File: src/rtl/cdb_arbiter_if.sv
// Producer-side result inputs plus CDB broadcast and regfile writeback lanes of cdb_arbiter.
// Channel c / lane l occupy slice [c*W +: W] / [l*W +: W] of each bus.
interface cdb_arbiter_if #(
    parameter int NUM_CH  = 3,
    parameter int NUM_CDB = 2,
    parameter int TAG_W   = 5,
    parameter int XLEN    = 32
) ();
    logic [NUM_CH-1:0]         in_valid;
    logic [NUM_CH-1:0]         in_ready;
    logic [NUM_CH*TAG_W-1:0]   in_tag;
    logic [NUM_CH*5-1:0]       in_dest;
    logic [NUM_CH*XLEN-1:0]    in_result;
    logic [NUM_CH*XLEN-1:0]    in_pc;
    logic [NUM_CH-1:0]         in_take_branch;

    logic [NUM_CDB-1:0]        cdb_valid;
    logic [NUM_CDB*TAG_W-1:0]  cdb_tag;
    logic [NUM_CDB*5-1:0]      cdb_dest;
    logic [NUM_CDB*XLEN-1:0]   cdb_value;
    logic [NUM_CDB-1:0]        cdb_take_branch;
    logic [NUM_CDB*XLEN-1:0]   cdb_alu_result;
    logic [NUM_CDB-1:0]        wb_en;
    logic [NUM_CDB*5-1:0]      wb_idx;
    logic [NUM_CDB*XLEN-1:0]   wb_data;

    modport master (
        output in_valid, in_tag, in_dest, in_result, in_pc, in_take_branch,
        input  in_ready,
        input  cdb_valid, cdb_tag, cdb_dest, cdb_value, cdb_take_branch, cdb_alu_result,
        input  wb_en, wb_idx, wb_data
    );

    modport slave (
        input  in_valid, in_tag, in_dest, in_result, in_pc, in_take_branch,
        output in_ready,
        output cdb_valid, cdb_tag, cdb_dest, cdb_value, cdb_take_branch, cdb_alu_result,
        output wb_en, wb_idx, wb_data
    );
endinterface

File: src/rtl/cdb_arbiter.sv
// Per-channel result FIFOs drained round-robin onto NUM_CDB CDB/writeback lanes.
// Latency 1 cycle accept->broadcast; in_ready low when a FIFO is full or during flush/reset.
module cdb_arbiter #(
    parameter int NUM_CH  = 3,
    parameter int NUM_CDB = 2,
    parameter int DEPTH   = 2,
    parameter int TAG_W   = 5,
    parameter int XLEN    = 32
) (
    input  logic         clock,
    input  logic         reset,
    input  logic         flush,
    cdb_arbiter_if.slave bus
);
    localparam int CH_W  = (NUM_CH > 1) ? $clog2(NUM_CH) : 1;
    localparam int PTR_W = $clog2(DEPTH);
    localparam int CNT_W = $clog2(DEPTH + 1);

    typedef struct packed {
        logic [TAG_W-1:0] tag;
        logic [4:0]       dest;
        logic [XLEN-1:0]  result;
        logic [XLEN-1:0]  pc;
        logic             take_branch;
    } entry_t;

    entry_t             mem_q    [NUM_CH][DEPTH];
    entry_t             mem_d    [NUM_CH][DEPTH];
    logic [PTR_W-1:0]   wr_ptr_q [NUM_CH];
    logic [PTR_W-1:0]   wr_ptr_d [NUM_CH];
    logic [PTR_W-1:0]   rd_ptr_q [NUM_CH];
    logic [PTR_W-1:0]   rd_ptr_d [NUM_CH];
    logic [CNT_W-1:0]   count_q  [NUM_CH];
    logic [CNT_W-1:0]   count_d  [NUM_CH];
    logic [CH_W-1:0]    rr_ptr_q;
    logic [CH_W-1:0]    rr_ptr_d;

    logic               active;
    logic [NUM_CH-1:0]  ready;
    logic [NUM_CH-1:0]  push;
    logic [NUM_CH-1:0]  pop;
    entry_t             head     [NUM_CH];
    logic [NUM_CDB-1:0] lane_vld;
    entry_t             lane_ent [NUM_CDB];
    logic [XLEN-1:0]    lane_val [NUM_CDB];

    assign active       = !reset && !flush;
    assign bus.in_ready = ready;

    always_comb begin
        ready = '0;
        push  = '0;
        mem_d = mem_q;
        head  = '{default: '0};
        for (int c = 0; c < NUM_CH; c++) begin
            ready[c] = active && (count_q[c] < CNT_W'(DEPTH));
            push[c]  = bus.in_valid[c] && ready[c];
            head[c]  = mem_q[c][rd_ptr_q[c]];
            if (push[c]) begin
                mem_d[c][wr_ptr_q[c]] = '{tag:         bus.in_tag[c*TAG_W +: TAG_W],
                                          dest:        bus.in_dest[c*5 +: 5],
                                          result:      bus.in_result[c*XLEN +: XLEN],
                                          pc:          bus.in_pc[c*XLEN +: XLEN],
                                          take_branch: bus.in_take_branch[c]};
            end
        end
    end

    // Scan from rr_ptr with wrap; lanes fill in scan order, one entry per channel.
    always_comb begin
        logic [CH_W:0]   idx_w;
        logic [CH_W:0]   nxt_w;
        logic [CH_W-1:0] idx;
        int              n_gnt;
        pop      = '0;
        lane_vld = '0;
        lane_ent = '{default: '0};
        rr_ptr_d = rr_ptr_q;
        idx_w    = '0;
        nxt_w    = '0;
        idx      = '0;
        n_gnt    = 0;
        for (int k = 0; k < NUM_CH; k++) begin
            idx_w = {1'b0, rr_ptr_q} + (CH_W+1)'(k);
            if (idx_w >= (CH_W+1)'(NUM_CH)) begin
                idx_w = idx_w - (CH_W+1)'(NUM_CH);
            end
            idx = idx_w[CH_W-1:0];
            if (active && (count_q[idx] != '0) && (n_gnt < NUM_CDB)) begin
                pop[idx] = 1'b1;
                for (int l = 0; l < NUM_CDB; l++) begin
                    if (l == n_gnt) begin
                        lane_vld[l] = 1'b1;
                        lane_ent[l] = head[idx];
                    end
                end
                n_gnt    = n_gnt + 1;
                nxt_w    = {1'b0, idx} + (CH_W+1)'(1);
                rr_ptr_d = (nxt_w == (CH_W+1)'(NUM_CH)) ? '0 : nxt_w[CH_W-1:0];
            end
        end
    end

    always_comb begin
        for (int c = 0; c < NUM_CH; c++) begin
            wr_ptr_d[c] = wr_ptr_q[c] + PTR_W'(push[c]);
            rd_ptr_d[c] = rd_ptr_q[c] + PTR_W'(pop[c]);
            count_d[c]  = count_q[c] + CNT_W'(push[c]) - CNT_W'(pop[c]);
            if (flush) begin
                wr_ptr_d[c] = '0;
                rd_ptr_d[c] = '0;
                count_d[c]  = '0;
            end
        end
    end

    always_ff @(posedge clock) begin
        if (reset) begin
            wr_ptr_q <= '{default: '0};
            rd_ptr_q <= '{default: '0};
            count_q  <= '{default: '0};
            rr_ptr_q <= '0;
        end else begin
            wr_ptr_q <= wr_ptr_d;
            rd_ptr_q <= rd_ptr_d;
            count_q  <= count_d;
            rr_ptr_q <= rr_ptr_d;
        end
        mem_q <= mem_d;
    end

    // Idle lanes carry an all-zero entry, so every lane field reads 0 without extra gating.
    always_comb begin
        bus.cdb_valid       = '0;
        bus.cdb_tag         = '0;
        bus.cdb_dest        = '0;
        bus.cdb_value       = '0;
        bus.cdb_take_branch = '0;
        bus.cdb_alu_result  = '0;
        bus.wb_en           = '0;
        bus.wb_idx          = '0;
        bus.wb_data         = '0;
        lane_val            = '{default: '0};
        for (int l = 0; l < NUM_CDB; l++) begin
            lane_val[l] = lane_ent[l].take_branch ? (lane_ent[l].pc + XLEN'(4)) : lane_ent[l].result;
            bus.cdb_valid[l]                   = lane_vld[l];
            bus.cdb_tag[l*TAG_W +: TAG_W]      = lane_ent[l].tag;
            bus.cdb_dest[l*5 +: 5]             = lane_ent[l].dest;
            bus.cdb_value[l*XLEN +: XLEN]      = lane_val[l];
            bus.cdb_take_branch[l]             = lane_vld[l] && lane_ent[l].take_branch;
            bus.cdb_alu_result[l*XLEN +: XLEN] = lane_ent[l].result;
            bus.wb_en[l]                       = lane_vld[l] && (lane_ent[l].dest != 5'd0);
            bus.wb_idx[l*5 +: 5]               = lane_ent[l].dest;
            bus.wb_data[l*XLEN +: XLEN]        = lane_val[l];
        end
    end
endmodule

File: src/flat_wrapper.sv
// flat-port wrapper written by rule: the top's interface ports become plain ports
module cdb_arbiter_flat 
#(
    parameter int NUM_CH  = 3,
    parameter int NUM_CDB = 2,
    parameter int DEPTH   = 2,
    parameter int TAG_W   = 5,
    parameter int XLEN    = 32
)
  (clock, reset, flush, bus_in_valid, bus_in_tag, bus_in_dest, bus_in_result, bus_in_pc, bus_in_take_branch, bus_in_ready, bus_cdb_valid, bus_cdb_tag, bus_cdb_dest, bus_cdb_value, bus_cdb_take_branch, bus_cdb_alu_result, bus_wb_en, bus_wb_idx, bus_wb_data);
  cdb_arbiter_if #(.NUM_CH(NUM_CH), .NUM_CDB(NUM_CDB), .TAG_W(TAG_W), .XLEN(XLEN)) bus_i ();
  input  logic clock;
  input  logic reset;
  input  logic flush;
  input wire logic [$bits(bus_i.in_valid)-1:0] bus_in_valid;
  input wire logic [$bits(bus_i.in_tag)-1:0] bus_in_tag;
  input wire logic [$bits(bus_i.in_dest)-1:0] bus_in_dest;
  input wire logic [$bits(bus_i.in_result)-1:0] bus_in_result;
  input wire logic [$bits(bus_i.in_pc)-1:0] bus_in_pc;
  input wire logic [$bits(bus_i.in_take_branch)-1:0] bus_in_take_branch;
  output wire logic [$bits(bus_i.in_ready)-1:0] bus_in_ready;
  output wire logic [$bits(bus_i.cdb_valid)-1:0] bus_cdb_valid;
  output wire logic [$bits(bus_i.cdb_tag)-1:0] bus_cdb_tag;
  output wire logic [$bits(bus_i.cdb_dest)-1:0] bus_cdb_dest;
  output wire logic [$bits(bus_i.cdb_value)-1:0] bus_cdb_value;
  output wire logic [$bits(bus_i.cdb_take_branch)-1:0] bus_cdb_take_branch;
  output wire logic [$bits(bus_i.cdb_alu_result)-1:0] bus_cdb_alu_result;
  output wire logic [$bits(bus_i.wb_en)-1:0] bus_wb_en;
  output wire logic [$bits(bus_i.wb_idx)-1:0] bus_wb_idx;
  output wire logic [$bits(bus_i.wb_data)-1:0] bus_wb_data;
  assign bus_i.in_valid = bus_in_valid;
  assign bus_i.in_tag = bus_in_tag;
  assign bus_i.in_dest = bus_in_dest;
  assign bus_i.in_result = bus_in_result;
  assign bus_i.in_pc = bus_in_pc;
  assign bus_i.in_take_branch = bus_in_take_branch;
  assign bus_in_ready = bus_i.in_ready;
  assign bus_cdb_valid = bus_i.cdb_valid;
  assign bus_cdb_tag = bus_i.cdb_tag;
  assign bus_cdb_dest = bus_i.cdb_dest;
  assign bus_cdb_value = bus_i.cdb_value;
  assign bus_cdb_take_branch = bus_i.cdb_take_branch;
  assign bus_cdb_alu_result = bus_i.cdb_alu_result;
  assign bus_wb_en = bus_i.wb_en;
  assign bus_wb_idx = bus_i.wb_idx;
  assign bus_wb_data = bus_i.wb_data;
  cdb_arbiter #(.NUM_CH(NUM_CH), .NUM_CDB(NUM_CDB), .DEPTH(DEPTH), .TAG_W(TAG_W), .XLEN(XLEN)) u_core (.clock(clock), .reset(reset), .flush(flush), .bus(bus_i));
endmodule
File: config.mk
export PLATFORM = ihp-sg13g2
export DESIGN_NAME = cdb_arbiter_flat
export DESIGN_NICKNAME = d
export VERILOG_FILES = /design/src/rtl/cdb_arbiter_if.sv /design/src/rtl/cdb_arbiter.sv /design/src/flat_wrapper.sv
export SDC_FILE = /design/constraint.sdc
export NUM_CORES = 1
export LEC_CHECK = 0
export CORE_ASPECT_RATIO = 1.5
export CORE_MARGIN = 20
export CORE_UTILIZATION = 25
export DETAILED_ROUTE_END_ITERATION = 8
export DONT_BUFFER_PORTS = 1
export PLACE_DENSITY = 0.47
export SLEW_MARGIN = 20
export SYNTH_ARGS = -nofsm -noshare
export SYNTH_HDL_FRONTEND = slang
export SYNTH_SLANG_ARGS = --single-unit
File: constraint.sdc
create_clock -name clock -period 2.9 [get_ports clock]
set_input_delay 0.58 -clock clock [delete_from_list [all_inputs] [get_ports clock]]
set_output_delay 0.58 -clock clock [all_outputs]
set_load 0.03 [all_outputs]
==> metrics.cfg, run 1 <==
[outcome]
status=complete, but fails checks
violations=max-fanout violations, negative setup slack

[setup_path]
path_class=flip-flop to primary output
required_ns=2.32
startpoint_type=flip-flop
critPathCaptureType=primary output
cp.arrival_ns=2.90
r2r_cells=10
cp_max_fo=8

[clock_tree]
ctsHoldBuffers=0
cts_buffer_depth=3
root_buffer=buf_16
cts_tree=done
worstSkewPairLatency_ns=0.37
cts_buffers=75
h-tree-depth=4
clkTransAtPathRegs_ns=0.02
clock_sinks=464

[timing]
slew_viol_final=0
timing.final.ws_setup_ns=-0.575
max_slew.worst_pin.slew_ns=0.461
fanout_violations=2
hold_violations=0
setup_viol=129
post-route-period-util=1.20
timing.final.crit_period_ns=3.48
finalClockSkew_ns=0.0385
rsz0062_at_grt=yes
finalSetupTns_ns=-47.50
max_freq_ghz=0.288
slew_headroom=0.816
whs_ns=0.298

[placed_design]
port_buffers=0
place_hpwl_um=162000
dpl-instance-area_um2=66400
place_congestion=0.569

[power_and_ir_drop]
p_switching_w=0.00438
pwr-share-comb=0.184
powerDensity_nw_per_um2=280
clkPwrFrac=0.295
p_seq_frac=0.520
intPower_w=0.0164
finalPower_w=0.0208
swShare=0.211
power_leakage_nw=9740
ir_drop_v=0.00776

[drt]
wl_metal3_um=88700
routedWlPerCell_um=42.7
drt-metal2-wl_um=92700
finalWirelength_um=191000
routed-wl-metal4_um=9040
drtIter0Drc=1881
route.vias.total=27500
route.detailed.drc=0
first_pass_iters=5
avgViaCountPerCell=6.17
ant_nets=0

[logic_synthesis]
synth-seq-cells=464
synth_cells=3088
ys_types=42
synth_area_um2=55700
syn_area_per_cell_um2=18.0
yosys_warnings=1
ys_seq_area_frac=0.408

[floorplanning]
start_util=0.252
io_pins=462
die_area_um2=263000
tapCellCount=0
coreArea_um2=221000
die_y_um=618
die_w_um=426
rows=152

[global_routing]
grt_overflow=0
grt_max_degree=17
grt_pass1_vias=27900
track_usage=0.0921
antenna_found_initial=4
grt_pass1_wl_um=258000

[worst_hold_path]
hp-class=primary input to flip-flop
holdPathStages=1

[flow_run]
maxCapViolCount=0

[cells_and_area]
final_area_um2=74100
area_growth_pct=33.0
drive_gt1_frac=0.196
utilization=0.335
fin_nets=4686

-- stage by stage --
step	cells	worst slack, ns
after floorplan	3551	-0.0856
after global placement	4211	-0.644
after detailed placement	4211	-0.653
after CTS	4414	-0.711
after global routing	4459	-0.836
final	4460	-0.575
-- sequential cells by signal (all words and copies together), names as in the netlist --
register and cells:
u_core.count_q 6, u_core.mem_q 450, u_core.rd_ptr_q 3, u_core.rr_ptr_q 2, u_core.wr_ptr_q 3
-- metal layers --
| metal | GRT usage | up-vias | part of all wire |
|---|---|---|---|
| Metal2 | 0.215 | 13000 | 0.49 |
| Metal3 | 0.155 | 905 | 0.47 |
| Metal4 | 0.00498 | 19 | 0.047 |
| Metal5 | 0.0000128 | - | 0.00050 |
| Metal1 | - | 13600 | - |
-- worst max-delay path: stages (launching register included) --
cell and delay, ns:
dfrbpq_1 0.18, buf_8 0.09, nor2b_2 0.18, buf_2 0.13, buf_1 0.07, buf_1 0.12
nand2_1 0.07, a221oi_1 0.16, a22oi_1 0.21, o21ai_1 0.17, nand2_1 0.09, or4_1 0.28
buf_8 0.12, nor4_2 0.14, xor2_1 0.27, mux2_2 0.18, buf_8 0.10
-- cell type report --
cell class | count | area, um2
tie cells | 464 | 3370
fillers | 14300 | 147000
flip-flops and latches | 464 | 22700
inverters | 28 | 163
multi-input cells | 2216 | 29300
repair buffers | 1206 | 14900
clock buffers | 81 | 3670
diodes | 1 | 5.44
-- synthesized netlist by cell type (all sizes together) --
cell type  instances  area share
and2              40      0.0065
a21o              53       0.012
nand2            288       0.038
nand4             52       0.010
dfrbpq           464        0.41
a21oi            146       0.024
and4               5      0.0013
and3              32      0.0073
nor4              33       0.010
mux2             835        0.27
nand3             50      0.0081
nor2             181       0.024
buf              379       0.075
xor2              22      0.0057
nand2b            28      0.0047
a22oi            160       0.031
nand3b             4     0.00091
xnor2             40       0.010
o21ai            117       0.019
or4                2     0.00052
nor2b             28      0.0047
a221oi            43       0.011
inv               28      0.0028
or3                8      0.0018
or2               12      0.0020
tiehi              1     0.00013
nor3              37      0.0081
-- cell families (layout without fill, tap and decap cells) --
kind of cell / Yosys count / after routing / share of synthesized area
multiplexers: 835 / 835 / 0.272
AND/OR/NAND/NOR: 800 / 800 / 0.128
AO/OA/AOI/OAI: 519 / 519 / 0.0977
flip-flops: 464 / 464 / 0.408
buffers and inverters: 407 / 1315 / 0.0781
XOR/XNOR: 62 / 62 / 0.0161
other: 1 / 465 / 0.000130
-- final timing paths --
path	startpoint	to	slack, ns
worst max-delay path	u_core.rr_ptr_q[1]	bus_wb_data[30]	-0.58
worst max register to register	u_core.count_q[4]	u_core.count_q[2]	1.22
worst min-delay path	reset	u_core.rr_ptr_q[1]	0.30
worst min register to register	u_core.mem_q[274]	u_core.mem_q[274]	0.31
-- power by group through the flow --
stage               logic (W)  registers, W  clock network, W
global placement      0.00365        0.0109                 0
floorplan             0.00235        0.0107                 0
finish                0.00383        0.0108           0.00613
global route          0.00415        0.0109           0.00646
CTS                   0.00376        0.0108           0.00622
detailed placement    0.00366        0.0109                 0
-- layout by cell type, fill, tap and decap left out, types with 107 or more instances in the layout --
cell,n
mux2_1,813
buf_1,646
tiehi,464
dfrbpq_1,456
nand2_1,262
buf_8,252
buf_2,193
nor2_1,162
a22oi_1,160
o21ai_1,117
buf_16,107
-- repair_timing --
| item | 4_1_cts | 5_1_grt |
|---|---|---|
| setup endpoints to repair | 226 | 226 |
| pin swaps | 135 | 96 |
| setup buffers | 126 | 58 |
| resized for setup | 265 | 218 |
(Power assumes the default switching activity.)
==> run 2, diff against run 1 <==
--- a/config.mk
+++ b/config.mk
@@ -7,3 +7,2 @@
 export LEC_CHECK = 0
-export CORE_ASPECT_RATIO = 1.5
 export CORE_MARGIN = 20
==> constraint.sdc (replaced) <==
create_clock -name clock -period 2.9 [get_ports clock]
set_input_delay 0.29 -clock clock [delete_from_list [all_inputs] [get_ports clock]]
set_output_delay 0.29 -clock clock [all_outputs]
set_load 0.03 [all_outputs]
==> run 2 against run 1 <==
Compared with the run above:
- the run still ends with max-fanout violations, negative setup slack unresolved
- non-clock buffer count increased by 10
- sequential share of layout area about the same
- hold slack got worse by 0.22 ns
- via count increased by 2.2%
- clock power increased by 1%
- combinational power decreased by 1%
- critical path type unchanged
- total power increased by 0.21%
==> metrics.cfg, run 2 (same netlist as run 1, synthesis figures left out) <==
[drt]
route.detailed.drc=0
route.vias.total=28100
finalWirelength_um=195000
routedWlPerCell_um=43.6
drt-metal2-wl_um=91300
drtIter0Drc=1978
avgViaCountPerCell=6.29
routed-wl-metal4_um=12000
wl_metal3_um=91500
ant_nets=0
first_pass_iters=5

[setup_path]
path_class=flip-flop to primary output
required_ns=2.61
critPathCaptureType=primary output
startpoint_type=flip-flop
cp_slowest_cell=or4_1
path_delay_family=buffers and inverters
crit_buf_inv=8
slowest_delay_ns=0.28
cp.arrival_ns=2.81
cp_max_fo=8
cpMostUsedCell=buf_8
crit_chain=buf_8, nor2b_2, buf_8, buf_1, a21o_2, a21oi_2, buf_8, buf_2, o21ai_1, nand2_1, or4_1, buf_8, buf_4, nor3_2, xnor2_1, a21oi_2, buf_8

[clock_tree]
root_buffer=buf_16
clkTransAtPathRegs_ns=0.03
worstSkewPairLatency_ns=0.35
h-tree-depth=4
cts_buffer_depth=3
clock_sinks=464
cts_buffers=75
cts_tree=done

[floorplanning]
die_y_um=512
die_area_um2=262000
start_util=0.252
tapCellCount=0
rows=124
coreArea_um2=221000
io_pins=462
die_w_um=512

[placed_design]
place_congestion=0.557
port_buffers=0
place_hpwl_um=161000

[timing]
max_slew.worst_pin.slew_ns=0.590
max_freq_ghz=0.323
fanout_violations=1
slew_viol_final=0
hold_violations=0
rsz0062_at_grt=yes
timing.final.ws_setup_ns=-0.198
post-route-period-util=1.07
slew_headroom=0.765
timing.final.crit_period_ns=3.10
setup_viol=88
finalClockSkew_ns=0.0230
finalSetupTns_ns=-8.68
whs_ns=0.0819

[power_and_ir_drop]
clkPwrFrac=0.297
powerDensity_nw_per_um2=281
swShare=0.214
p_seq_frac=0.520
p_switching_w=0.00447
intPower_w=0.0164
pwr-share-comb=0.182
ir_drop_v=0.0202
power_leakage_nw=9730

[cells_and_area]
top_regs=u_core.mem_q x450, u_core.count_q x6
mostFrequentLayoutCell=mux2_1
largest_register_ffs=450
top_register=u_core.mem_q
drive_gt1_frac=0.156
mostFrequentLayoutCells=mux2_1, buf_1, tiehi
fin_nets=4696
area_growth_pct=33.2

[global_routing]
grt_overflow=0
grt_pass1_vias=27900
antenna_found_initial=6
grt_max_degree=17
grt_pass1_wl_um=260000
track_usage=0.0925

[flow_run]
maxCapViolCount=0

[worst_hold_path]
hp-class=primary input to flip-flop

[outcome]
violations=max-fanout violations, negative setup slack
status=complete, but fails checks

==> run 2: metal layers <==
layer,up-vias,GRT usage,part of all wire
Metal1,13700,-,-
Metal3,1144,0.158,0.47
Metal5,-,0.000205,0.0018
Metal2,13300,0.207,0.47
Metal4,37,0.00957,0.062
==> run 2: repair_timing <==
| item | 4_1_cts | 5_1_grt |
|---|---|---|
| endpoints found under the setup margin | 212 | 202 |
| pin swaps | 128 | 89 |
| endpoints found under the hold margin | 309 | 83 |
| setup buffers | 123 | 53 |
| hold buffers | 173 | 67 |
| resized for setup | 216 | 197 |
==> run 2: power by group through the flow <==
stage	Clock (W)	Sequential (W)	Combinational, W
after global placement	0	0.0109	0.00335
after detailed placement	0	0.0109	0.00335
after global routing	0.00650	0.0109	0.00410
after floorplan	0	0.0107	0.00233
after CTS	0.00625	0.0108	0.00365
final	0.00620	0.0108	0.00379
==> run 2: worst paths after layout <==
path,from,to,slack [ns],depth (start not counted)
worst max-delay path,u_core.rr_ptr_q[0],bus_cdb_value[27],-0.20,17
worst min-delay path,bus_in_result[11],u_core.mem_q[344],0.08,1
worst max register to register,u_core.count_q[1],u_core.mem_q[81],0.85,9
worst min register to register,u_core.mem_q[136],u_core.mem_q[136],0.31,1
==> run 2: worst reg2reg max path, stage by stage, from the launching register on <==
cell and delay, ns:
dfrbpq_2 0.19, buf_2 0.11, nor2b_1 0.17, nand2_1 0.09
nor2_1 0.46, buf_2 0.27, buf_8 0.10, buf_1 0.23
buf_8 0.14, mux2_1 0.15
==> run 2: through the flow <==
step                total power (W)  instance area [um2]  setup slack, ns   util  std cells
finish                       0.0208                74200           -0.198  0.336       4471
global route                 0.0215                74200           -0.490  0.336       4471
CTS                          0.0208                71700           -0.294  0.324       4358
detailed placement           0.0143                63100           -0.160  0.285       3986
global placement             0.0142                63100           -0.155  0.285       3984
floorplan                    0.0130                59100            0.312      -       3551
==> run 2: layout make-up <==
cell class	count	area, um2
fillers	14300	147000
multi-input cells	2216	29200
flip-flops and latches	464	22800
repair buffers	1216	15000
clock buffers	81	3670
tie cells	464	3370
inverters	28	172
diodes	2	10.9
==> run 3, diff against run 2 <==
- HOLD_SLACK_MARGIN: not set -> 0.02
- SKIP_CTS_REPAIR_TIMING: not set -> 1
==> run 3 against run 2 <==
Compared with the run above:
- the run still ends with max-fanout violations, negative setup slack unresolved
- hold slack better by 0.0053 ns
- sequential share of layout area is essentially flat
- maximum frequency down 0.60%
- combinational power barely moved
- sequential power about the same
- global-route usage shrank 0.18 points
- cell count is 0.42% lower
- cell area is 0.16% lower
- clock power is essentially flat
- non-clock buffer count fell by 17
- utilization fell by 0.053 points
- critical endpoint is now bus_wb_data[25]
- largest cell class unchanged
==> metrics.cfg, run 3 (same netlist as run 1, synthesis figures left out) <==
[floorplanning]
coreArea_um2=221000
die_w_um=512
die_area_um2=262000
start_util=0.252
tapCellCount=0
rows=124
die_y_um=512
io_pins=462

[setup_path]
cp.arrival_ns=2.83
startpoint_type=flip-flop
path_class=flip-flop to primary output
required_ns=2.61
critPathCaptureType=primary output
cp_max_fo=8

[global_routing]
antenna_found_initial=7
grt_max_degree=17
track_usage=0.0907
grt_pass1_vias=26600
gr-usage-metal3=0.156
grt_busiest_layer=Metal2
grt_util_metal4=0.00878
grt_overflow=0
grt_util_metal2=0.202
grt_pass1_wl_um=253000

[cells_and_area]
largest_register_ffs=450
regArea_um2=22700
multi_input_area_um2=29200
mostFrequentLayoutCells=mux2_1, buf_1, tiehi
fin_nets=4679
top_register=u_core.mem_q
nFillCells=14300
drive_gt1_frac=0.161
antenna-diode-count=0
top_regs=u_core.mem_q x450, u_core.count_q x6
final_area_um2=74100
utilization=0.335
mostFrequentLayoutCell=mux2_1
area_growth_pct=32.9

[placed_design]
place_congestion=0.557
place_hpwl_um=161000
pre_cts_ws_ns=-0.160
dpl-instance-area_um2=63100
port_buffers=0

[power_and_ir_drop]
intPower_w=0.0163
p_switching_w=0.00447
powerDensity_nw_per_um2=281
pwr-share-comb=0.182
swShare=0.215
power_leakage_nw=9740
clkPwrFrac=0.297
ir_drop_v=0.0204
p_seq_frac=0.521

[timing]
hold_violations=0
post-route-period-util=1.07
timing.final.crit_period_ns=3.12
fanout_violations=1
timing.final.ws_setup_ns=-0.217
setup_viol=78
whs_ns=0.0873
finalSetupTns_ns=-6.02
slew_viol_final=0
finalClockSkew_ns=0.0244
max_freq_ghz=0.321
max_slew.worst_pin.slew_ns=0.582
slew_headroom=0.768
rsz0062_at_grt=yes

[worst_hold_path]
hp-class=primary input to flip-flop

[drt]
drtIter0Drc=1890
ant_nets=0
routedWlPerCell_um=43.4
route.detailed.drc=0
first_pass_iters=5
route.vias.total=27800
finalWirelength_um=193000
avgViaCountPerCell=6.25

[clock_tree]
root_buffer=buf_16
cts_tree=done
h-tree-depth=4
clock_sinks=464
cts_buffers=75
cts_buffer_depth=3
clkTransAtPathRegs_ns=0.03
worstSkewPairLatency_ns=0.35

[outcome]
violations=max-fanout violations, negative setup slack
status=complete, but fails checks

[flow_run]
maxCapViolCount=0

run 3: cell count changes in the layout (fill, tap and decap cells not counted), sizes merged:
cell / change
antennanp: -2
dlygate4sd3: -12
buf: -5
run 3: worst paths after layout:
check	startpoint	endpoint	slack, ns	depth (start not counted)
setup / recovery	u_core.count_q[2]	bus_wb_data[25]	-0.22	16
hold / removal	bus_in_tag[8]	u_core.mem_q[223]	0.09	1
setup reg to reg	u_core.count_q[1]	u_core.mem_q[81]	0.83	9
hold reg to reg	u_core.mem_q[136]	u_core.mem_q[136]	0.31	1
run 3: layer usage:
| layer | vias up | wire length (um) |
|---|---|---|
| Metal1 | 13600 | - |
| Metal4 | 55 | 11100 |
| Metal2 | 13100 | 91200 |
| Metal5 | - | 407 |
| Metal3 | 1077 | 90600 |
run 3: worst max-delay path, cell delays in order, from the launching register on:
cell      delay [ns]
dfrbpq_2        0.21
or2_2           0.20
buf_1           0.11
a21oi_2         0.14
buf_2           0.13
a22oi_1         0.13
nor2b_2         0.13
o21ai_1         0.22
and4_1          0.26
buf_1           0.09
nand4_1         0.10
buf_4           0.14
buf_1           0.09
nor3_2          0.10
xnor2_1         0.16
a21oi_2         0.13
buf_8           0.12
run 3: per-stage QoR:
step	power (W)	instances
floorplan	0.0130	3551
global placement	0.0142	3984
detailed placement	0.0143	3986
CTS	0.0205	4067
global route	0.0215	4452
finish	0.0208	4452
run 3: area by class of cell:
cell class	instances	area share
Tie cell	464	0.0454
Clock buffer	81	0.0496
Timing Repair Buffer	1199	0.201
Inverter	28	0.00233
Sequential cell	464	0.307
Multi-Input combinational cell	2216	0.395
run 3: power groups by stage:
stage | clock network, W | logic, W | registers [W]
CTS | 0.00625 | 0.00338 | 0.0108
global route | 0.00650 | 0.00410 | 0.0109
detailed placement | 0 | 0.00335 | 0.0109
floorplan | 0 | 0.00233 | 0.0107
finish | 0.00619 | 0.00379 | 0.0108
global placement | 0 | 0.00335 | 0.0109
